**config.mk**
```make
export PLATFORM = ihp-sg13g2
export DESIGN_NAME = reset_sequencer
export DESIGN_NICKNAME = d
export VERILOG_FILES = /design/src/rtl/reset_sequencer.sv
export SDC_FILE = /design/constraint.sdc
export NUM_CORES = 1
export LEC_CHECK = 0
export ABC_AREA = 1
export BUFFER_PORTS_ARGS = -buffer_cell sg13g2_buf_1
export CORE_MARGIN = 20
export CORE_UTILIZATION = 40
export CTS_CLUSTER_SIZE = 5
export DETAILED_ROUTE_END_ITERATION = 16
export PLACE_DENSITY = 0.59
export SETUP_SLACK_MARGIN = 0.2
export SYNTH_ARGS = -nofsm -noshare
export SYNTH_HDL_FRONTEND = slang
export SYNTH_SLANG_ARGS = --single-unit
```
**constraint.sdc**
```tcl
create_clock -name ipClk -period 2.95 [get_ports ipClk]
set_input_delay 0.59 -clock ipClk [delete_from_list [all_inputs] [get_ports ipClk]]
set_output_delay 0.59 -clock ipClk [all_outputs]
set_load 0.05 [all_outputs]
```
**src/rtl/reset_sequencer.sv**
```systemverilog
// rtl/reset_sequencer.sv - ordered multi-stage reset release with optional per-stage ack, timeout and retry
module reset_sequencer #(
  parameter int unsigned Clk_Frequency  = 50_000_000,
  parameter int unsigned Num_Stages     = 4,
  parameter int unsigned Stage_Delay_us = 1000,
  parameter int unsigned Sync_Stages    = 2,
  parameter int unsigned Wait_Ack       = 0,
  parameter int unsigned Timeout_us     = 10000
) (
  input  logic                                ipClk,
  input  logic                                ipReset,
  input  logic                                ipSoftReset,
  input  logic [Num_Stages-1:0]               ipAck,
  output logic [Num_Stages-1:0]               opReset,
  output logic [$clog2(Num_Stages+1)-1:0]     opStage,
  output logic                                opDone,
  output logic                                opTimeout
);

  localparam int StW = $clog2(Num_Stages + 1);

  localparam logic [63:0] DelayRaw      = 64'(Clk_Frequency) * 64'(Stage_Delay_us) / 64'd1000000;
  localparam logic [63:0] TimeoutRaw    = 64'(Clk_Frequency) * 64'(Timeout_us) / 64'd1000000;
  localparam logic [63:0] DelayCycles   = (DelayRaw == 64'd0) ? 64'd1 : DelayRaw;
  localparam logic [63:0] TimeoutCycles = (TimeoutRaw == 64'd0) ? 64'd1 : TimeoutRaw;
  localparam logic [63:0] MaxCycles     = (DelayCycles > TimeoutCycles) ? DelayCycles : TimeoutCycles;
  localparam int          CntW          = $clog2(MaxCycles + 64'd1);

  localparam logic [CntW-1:0] DelayLast   = CntW'(DelayCycles - 64'd1);
  localparam logic [CntW-1:0] TimeoutLast = CntW'(TimeoutCycles - 64'd1);
  localparam logic [StW-1:0]  LastStage   = StW'(Num_Stages - 1);
  localparam logic [StW-1:0]  AllStages   = StW'(Num_Stages);

  typedef enum logic [1:0] {sReset, sDelay, sWaitAck, sDone} stateT;

  stateT                  state;
  logic [CntW-1:0]        count;
  logic [Sync_Stages-1:0] rstPipe;
  logic [Num_Stages-1:0]  ackMeta;
  logic [Num_Stages-1:0]  ackSync;
  logic [Num_Stages-1:0]  stageMask;
  logic                   ackHit;
  logic                   isLast;

  assign stageMask = Num_Stages'(1) << opStage;
  assign ackHit    = |(ackSync & stageMask);
  assign isLast    = (opStage == LastStage);

  always_ff @(posedge ipClk or negedge ipReset) begin
    if (!ipReset) begin
      rstPipe <= '0;
      ackMeta <= '0;
      ackSync <= '0;
    end else begin
      rstPipe <= {rstPipe[Sync_Stages-2:0], 1'b1};
      ackMeta <= ipAck;
      ackSync <= ackMeta;
    end
  end

  // sReset behaves as DELAY(0) at count 0, so stage 0 counts from the first released edge
  always_ff @(posedge ipClk or negedge ipReset) begin
    if (!ipReset) begin
      state     <= sReset;
      count     <= '0;
      opReset   <= '1;
      opStage   <= '0;
      opDone    <= 1'b0;
      opTimeout <= 1'b0;
    end else if (!rstPipe[Sync_Stages-1] || ipSoftReset) begin
      state   <= rstPipe[Sync_Stages-1] ? sDelay : sReset;
      count   <= '0;
      opReset <= '1;
      opStage <= '0;
      opDone  <= 1'b0;
    end else begin
      case (state)
        sReset, sDelay: begin
          if (count == DelayLast) begin
            opReset <= opReset & ~stageMask;
            count   <= '0;
            if (Wait_Ack != 0) begin
              state <= sWaitAck;
            end else if (isLast) begin
              state   <= sDone;
              opStage <= AllStages;
              opDone  <= 1'b1;
            end else begin
              state   <= sDelay;
              opStage <= opStage + StW'(1);
            end
          end else begin
            count <= count + CntW'(1);
          end
        end
        sWaitAck: begin
          if (ackHit) begin
            count <= '0;
            if (isLast) begin
              state   <= sDone;
              opStage <= AllStages;
              opDone  <= 1'b1;
            end else begin
              state   <= sDelay;
              opStage <= opStage + StW'(1);
            end
          end else if (count == TimeoutLast) begin
            state     <= sDelay;
            count     <= '0;
            opReset   <= '1;
            opStage   <= '0;
            opTimeout <= 1'b1;
          end else begin
            count <= count + CntW'(1);
          end
        end
        sDone: begin
          count <= '0;
        end
        default: begin
          state <= sReset;
          count <= '0;
        end
      endcase
    end
  end

endmodule
```
# ---- Yosys cells after proc, flatten, opt, wreduce, memory -nomap -nowiden
# Index checks and enable logic that the tools add are counted.
dict set report word_totals {
  register_bits 40
  out_inout_bits 9
}
dict set report op_classes {
  add_sub_neg 2
  n_eq_ne 11
  shift 1
  n_mux 28
  n_bitwise 5
  reduce_logical 10
}
# op n
set op_table {}
lappend op_table {{$mux W19} 4}
lappend op_table {{$pmux W19 S3} 1}
lappend op_table {{$add A19 B1 Y19 const B} 1}
lappend op_table {{$eq A19 B16 Y1 const B} 1}
lappend op_table {{$eq A19 B19 Y1 const B} 1}
lappend op_table {{$mux W4} 4}
lappend op_table {{$mux W3} 5}
lappend op_table {{$ne A3 B3 Y1 const B} 4}
lappend op_table {{$mux W2} 5}
lappend op_table {{$and A4 B4 Y4} 2}
lappend op_table {{$pmux W4 S2} 1}
lappend op_table {{$reduce_and A4 Y1} 2}
lappend op_table {{$pmux W3 S2} 1}
lappend op_table {{$reduce_and A3 Y1} 2}
lappend op_table {{$mux W1} 5}
lappend op_table {{$eq A2 B2 Y1 const B} 2}
lappend op_table {{$ne A4 B4 Y1 const B} 1}
lappend op_table {{$not A4 Y4} 1}
lappend op_table {{$pmux W2 S2} 1}
lappend op_table {{$reduce_or A4 Y1} 1}
lappend op_table {{$shl A1 B3 Y4 const A} 1}
lappend op_table {{$add A3 B1 Y3 const B} 1}
lappend op_table {{$eq A3 B2 Y1 const B} 1}
lappend op_table {{$reduce_bool A3 Y1} 1}
lappend op_table {{other kinds (7)} 8}

# ---- Depth between registers and ports, before layout
dict set report logic_depth {
  depth_word 6
  depth_mapped 12
  depth_no_buf 12
}

# ---- Worst setup path before layout
# Ideal clock, no wire load.
dict set report synth_timing {
  path_kind {reg2reg}
  startpoint {register opStage[0]}
  endpoint {register opStage[1]}
  setup_ps 128
  arrival_ps 1362
  required_time_ps 2822
  path_slack_ps 1459
  path_stages_with_launch 13
  path_cell_list {dfrbpq_1 inv_1 nand3_1 nor2b_1 nor4_1 nand2_1 nor2_1 nand2_1 nand2_1 nor2_1 inv_1 a21oi_1 o21ai_1}
}
dict set report synth_via {
  elab_chain_cells 6
}
# element line
set synth_lines {}
lappend synth_lines {{start: declaration} 15} ;# output logic [$clog2(Num_Stages+1)-1:0] opStage,
lappend synth_lines {{start signal: assignment} 86} ;# opStage <= AllStages;
lappend synth_lines {{start signal: assignment} 90} ;# opStage <= opStage + StW'(1);
lappend synth_lines {{start signal: assignment} 101} ;# opStage <= AllStages;
lappend synth_lines {{branches (longest 6 deep; another with $add A3 B1 Y3)} n/a}
# Several ways; the timed one is not identified. The select of a mux whose other input is x is not followed.
# A chain may end at the register's enable or synchronous reset.

# ---- Worst setup path after layout
dict set report layout_timing {
  startpoint {register count[1]}
  endpoint {register count[18]}
}
dict set report layout_via {
  elab_chain_cells 5
}
# element line
set layout_lines {}
lappend layout_lines {{start: declaration} 37} ;# logic [CntW-1:0] count;
lappend layout_lines {{start signal: assignment} 93} ;# count <= count + CntW'(1);
lappend layout_lines {{start signal: assignment} 114} ;# count <= count + CntW'(1);
lappend layout_lines {{$add A19 B1 Y19 / $eq A19 B19 Y1 (equally long branches)} {93, 114, 107}}
lappend layout_lines {{$mux W19} 107} ;# end else if (count == TimeoutLast) begin
lappend layout_lines {{$mux W19} 97} ;# if (ackHit) begin
lappend layout_lines {{$pmux W19 S3 *} 77} ;# case (state)
lappend layout_lines {{$mux W19 *} 70} ;# end else if (!rstPipe[Sync_Stages-1] || ipSoftReset) begin
# Mark *: on every way between the ends. The rest lies on a longest branch, timed or not.

==> results <==
- Dividing the detail-routed wire length by the instance count gives 19.8 um.
- The critical path is of the flop to flop type.
- The tool flagged a number of max-cap violations equal to 0.
- The worst hold path belongs to the class flop to flop.
- The floorplan step defined a die boundary enclosing 17000 um2.
- STA puts the critical path data required time at 3.05 ns.
- Of the total synthesized cell area, the portion taken by AND, OR, NAND and NOR gates is 0.284.
- In this run, post-CTS hold repair placed 0 buffers.
- The half-perimeter wire length after placement is 3490 um.
- Setup violations remaining at the end of the flow were counted as 0.
- Static timing analysis puts the maximum clock frequency at 629 MHz.
- The share of the synthesized area in the top cell type is 0.600.
- Data on the critical path arrives at its endpoint at 1.69 ns.
- The tree is rooted in a sg13g2_buf_4.
- The number of levels the H-tree was split into is 3.
- The maximum number of pins on one net before global-route repair is 9.
- The number of antenna diodes in the final layout is 0.
- Counting flops and latches in the post-synthesis netlist gives 40.
- After detailed routing, the number of vias per cell comes to 5.73.
- The cell depth of the worst flop-to-flop path is 9.
- The number of unique standard cell types used by synthesis is 20.
- The area growth from synthesis to layout is 8.67%.
- In the global route stage, overall resource usage came out at 0.0399.
- The share of synthesized area spent on multiplexers is 0.
- The DRC violation total after the first TritonRoute iteration is 74.
- The final layout contains 239 nets.
- The share of the synthesized area in compound gates (AO/OA/AOI/OAI) is 0.0528.
- For the worst-skew pair, the clock arrives at the later sink with an insertion delay of 0.22 ns.
- The count of buffers from port buffering is 15.
- The most used flip-flop cell after synthesis is sg13g2_dfrbpq_1.
- For this floorplan the total number of well-tap instances is 0.
- The initial utilization of the core area, before any placement, comes to 0.418.
- The capture point of the worst reg-to-reg path is count[18]$_DFF_PN0_.
- The cell area that synthesis handed to floorplanning was 3260 um2.
- In the routed design, unresolved DRC markers number 0.
- The number of nets produced by synthesis is 207.
- The number of post-CTS setup repair buffers is 0.
- The worst pin sits at a relative slew slack of 0.857.
- The number of max-fanout violations in the final report was 0.
- After routing, the total negative slack on setup checks comes to 0 ns.
- Power spread over the standard cell area amounts to 288 nW/um2.
- The cell row count is 23.
- The actual transition at the worst max-transition pin is 0.360 ns.
- The hold violation total from the final report is 0.
- The static leakage is 277 nW.
- In this run the most critical hold path is launched from rstPipe[0]$_DFF_PN0_.
- The total of warnings raised by yosys is 1.
- The number of gates resized after CTS was 0.
- In the finished design, the share of the clock period the worst path needs comes to 0.539.
- The antenna violation net count after detailed routing is 0.
- Setup repair after global routing left no endpoint under its margin.
- The total congestion overflow is 0.
- In this run the mean area of a mapped cell was 16.3 um2.
- The share of the Yosys chip area taken by registers is 0.600.
- TritonCTS built the clock tree.
- Across all layers, the routed design uses 1318 vias.
- STA classifies the critical path endpoint as a flop.
- The post-synthesis share of cell area spent on xor and xnor gates is 0.
- The maximum buffer depth of the clock tree is 2.
- The number of CTS-inserted buffers is 9.
- Ranked by total cell area, the synthesized netlist is headed by sg13g2_dfrbpq_1 60%, sg13g2_nor2_1 6.9%, sg13g2_inv_1 5.8%.
- The maximum resistive drop on vdd is 2.92 mV.
- The total design power is 1.02 mW.
- The placeable core region is 7800 um2.
- Routability-driven placement finished with a final weighted congestion of 0.482.
- The terminating pin of the worst hold path is rstPipe[1]$_DFF_PN0_.
- The most common cell in the synthesized netlist is sg13g2_dfrbpq_1.
- The count of TritonRoute iterations in the first routing pass is 4.
- The biggest area contributor in the post-synthesis netlist is sg13g2_dfrbpq_1.
- Ranked by instance count, the synthesized netlist is headed by 40 x sg13g2_dfrbpq_1, 35 x sg13g2_inv_1, 31 x sg13g2_nor2_1, 19 x sg13g2_nor3_1, 18 x sg13g2_nand2_1.
- Final hold analysis gives a worst-case slack of 0.196 ns.
- Counting every instance in the synthesized netlist gives 200.
- The total wire length is 4560 um.
- 16 I/O pins were placed.
- The number of antenna violations at the first check in global routing is 0.
- After synthesis, the largest family of logic cells by area is simple AND/OR/NAND/NOR gates.
- The worst path needs 1.59 ns of the cycle, external delays included.
- The die outline height is 130 um.
- Of all nets on the critical path, the largest fanout is 6.
- The run finished with clean final reports.
- The kind of start point of the critical path is a flop.
- The final max-slew violation count is 0.
- The first global-routing pass estimated 7600 um of wire.
- The number of global-route vias before repair was 1342.
- The worst setup slack for register-to-register paths is 1.36 ns.
- Clock skew on the completed layout was measured at 0.00332 ns.
- CTS saw 40 sinks.
- In this run the critical register-to-register path is launched from count[1]$_DFF_PN0_.
- The clock-pin slew on the worst setup and hold paths is 0.04 ns.
- The worst hold path cell count is 0.
- Of the cells placed in the final design, the portion with a size suffix greater than 1 is 0.0739.
- The horizontal extent of the die is 130 um.
## area by class of cell
class / instances / area (um2)
Tie cell: 1 / 7.26
Fill cell: 476 / 4260
Timing Repair Buffer: 21 / 152
Clock buffer: 9 / 131
Sequential cell: 40 / 1960
Multi-Input combinational cell: 123 / 1100
Inverter: 36 / 198
## cells by family after synthesis
| kind of cell | Yosys count |
|---|---|
| AND/OR/NAND/NOR | 105 |
| flip-flops | 40 |
| buffers and inverters | 36 |
| AO/OA/AOI/OAI | 18 |
| other | 1 |
## metal layers
| metal | track usage | wire, um | vias to the layer above |
|---|---|---|---|
| Metal1 | - | - | 743 |
| Metal2 | 0.0973 | 2300 | 560 |
| Metal3 | 0.0662 | 2170 | 15 |
| Metal4 | 0 | 91 | 0 |
| Metal5 | 0 | 0 | - |
## power breakdown
part / switching [mW] / total [mW] / internal (mW)
sequential: 0.00354 / 0.747 / 0.744
combinational: 0.0347 / 0.0464 / 0.0116
clock: 0.115 / 0.227 / 0.112
## placed cells by master, fill, tap and decap left out, drive strengths merged, types with 2 or more instances in the layout
master	Yosys	layout
dfrbpq	40	40
inv	36	36
nor2	31	31
buf	0	30
nor3	23	23
nand2	21	21
a21oi	10	10
nand4	9	9
o21ai	6	6
nand3	5	5
nor4	5	5
nor2b	4	4
nand2b	4	4
and2	2	2
## state kept, by name, summed over array words and instances (netlist names)
| register | count |
|---|---|
| rstPipe | 2 |
| opReset | 4 |
| ackSync | 4 |
| ackMeta | 4 |
| opStage | 3 |
| opDone | 1 |
| state | 2 |
| count | 19 |
| opTimeout | 1 |
## critical path: stages, from the launching register on
cell and delay (ns):
sg13g2_dfrbpq_1 0.20, sg13g2_nand2_2 0.07, sg13g2_nor3_2 0.15, sg13g2_nand4_1 0.20, sg13g2_nor3_2 0.16, sg13g2_nand4_1 0.21
sg13g2_nor3_2 0.21, sg13g2_nand3_1 0.14, sg13g2_nand2_1 0.06, sg13g2_a21oi_1 0.05
## through the flow
| stage | setup slack [ns] | instances | area (um2) | utilization |
|---|---|---|---|---|
| 3_5_place_dp | 1.25 | 221 | 3420 | 0.438 |
| 5_1_grt | 1.15 | 230 | 3550 | 0.455 |
| 3_3_place_gp | 1.30 | 221 | 3420 | 0.438 |
| 6_report | 1.36 | 230 | 3550 | 0.455 |
| 2_1_floorplan | 1.46 | 200 | 3260 | - |
| 4_1_cts | 1.35 | 230 | 3550 | 0.455 |
## how the worst max path moves through the flow
| stage | startpoint | to | slack (ns) | cells past startpoint |
|---|---|---|---|---|
| 6_report | count[1]$_DFF_PN0_ | count[18]$_DFF_PN0_ | 1.36 | 9 |
| 5_1_grt | count[1]$_DFF_PN0_ | count[16]$_DFF_PN0_ | 1.15 | 10 |
| 4_1_cts | count[1]$_DFF_PN0_ | count[16]$_DFF_PN0_ | 1.35 | 10 |
| 3_5_place_dp | ipSoftReset | opStage[1]$_DFFE_PN0P_ | 1.25 | 10 |
| 3_3_place_gp | ipSoftReset | opStage[1]$_DFFE_PN0P_ | 1.30 | 10 |
| 2_1_floorplan | opStage[0]$_DFFE_PN0P_ | opStage[1]$_DFFE_PN0P_ | 1.46 | 12 |
Power figures use the tool's default switching activity.
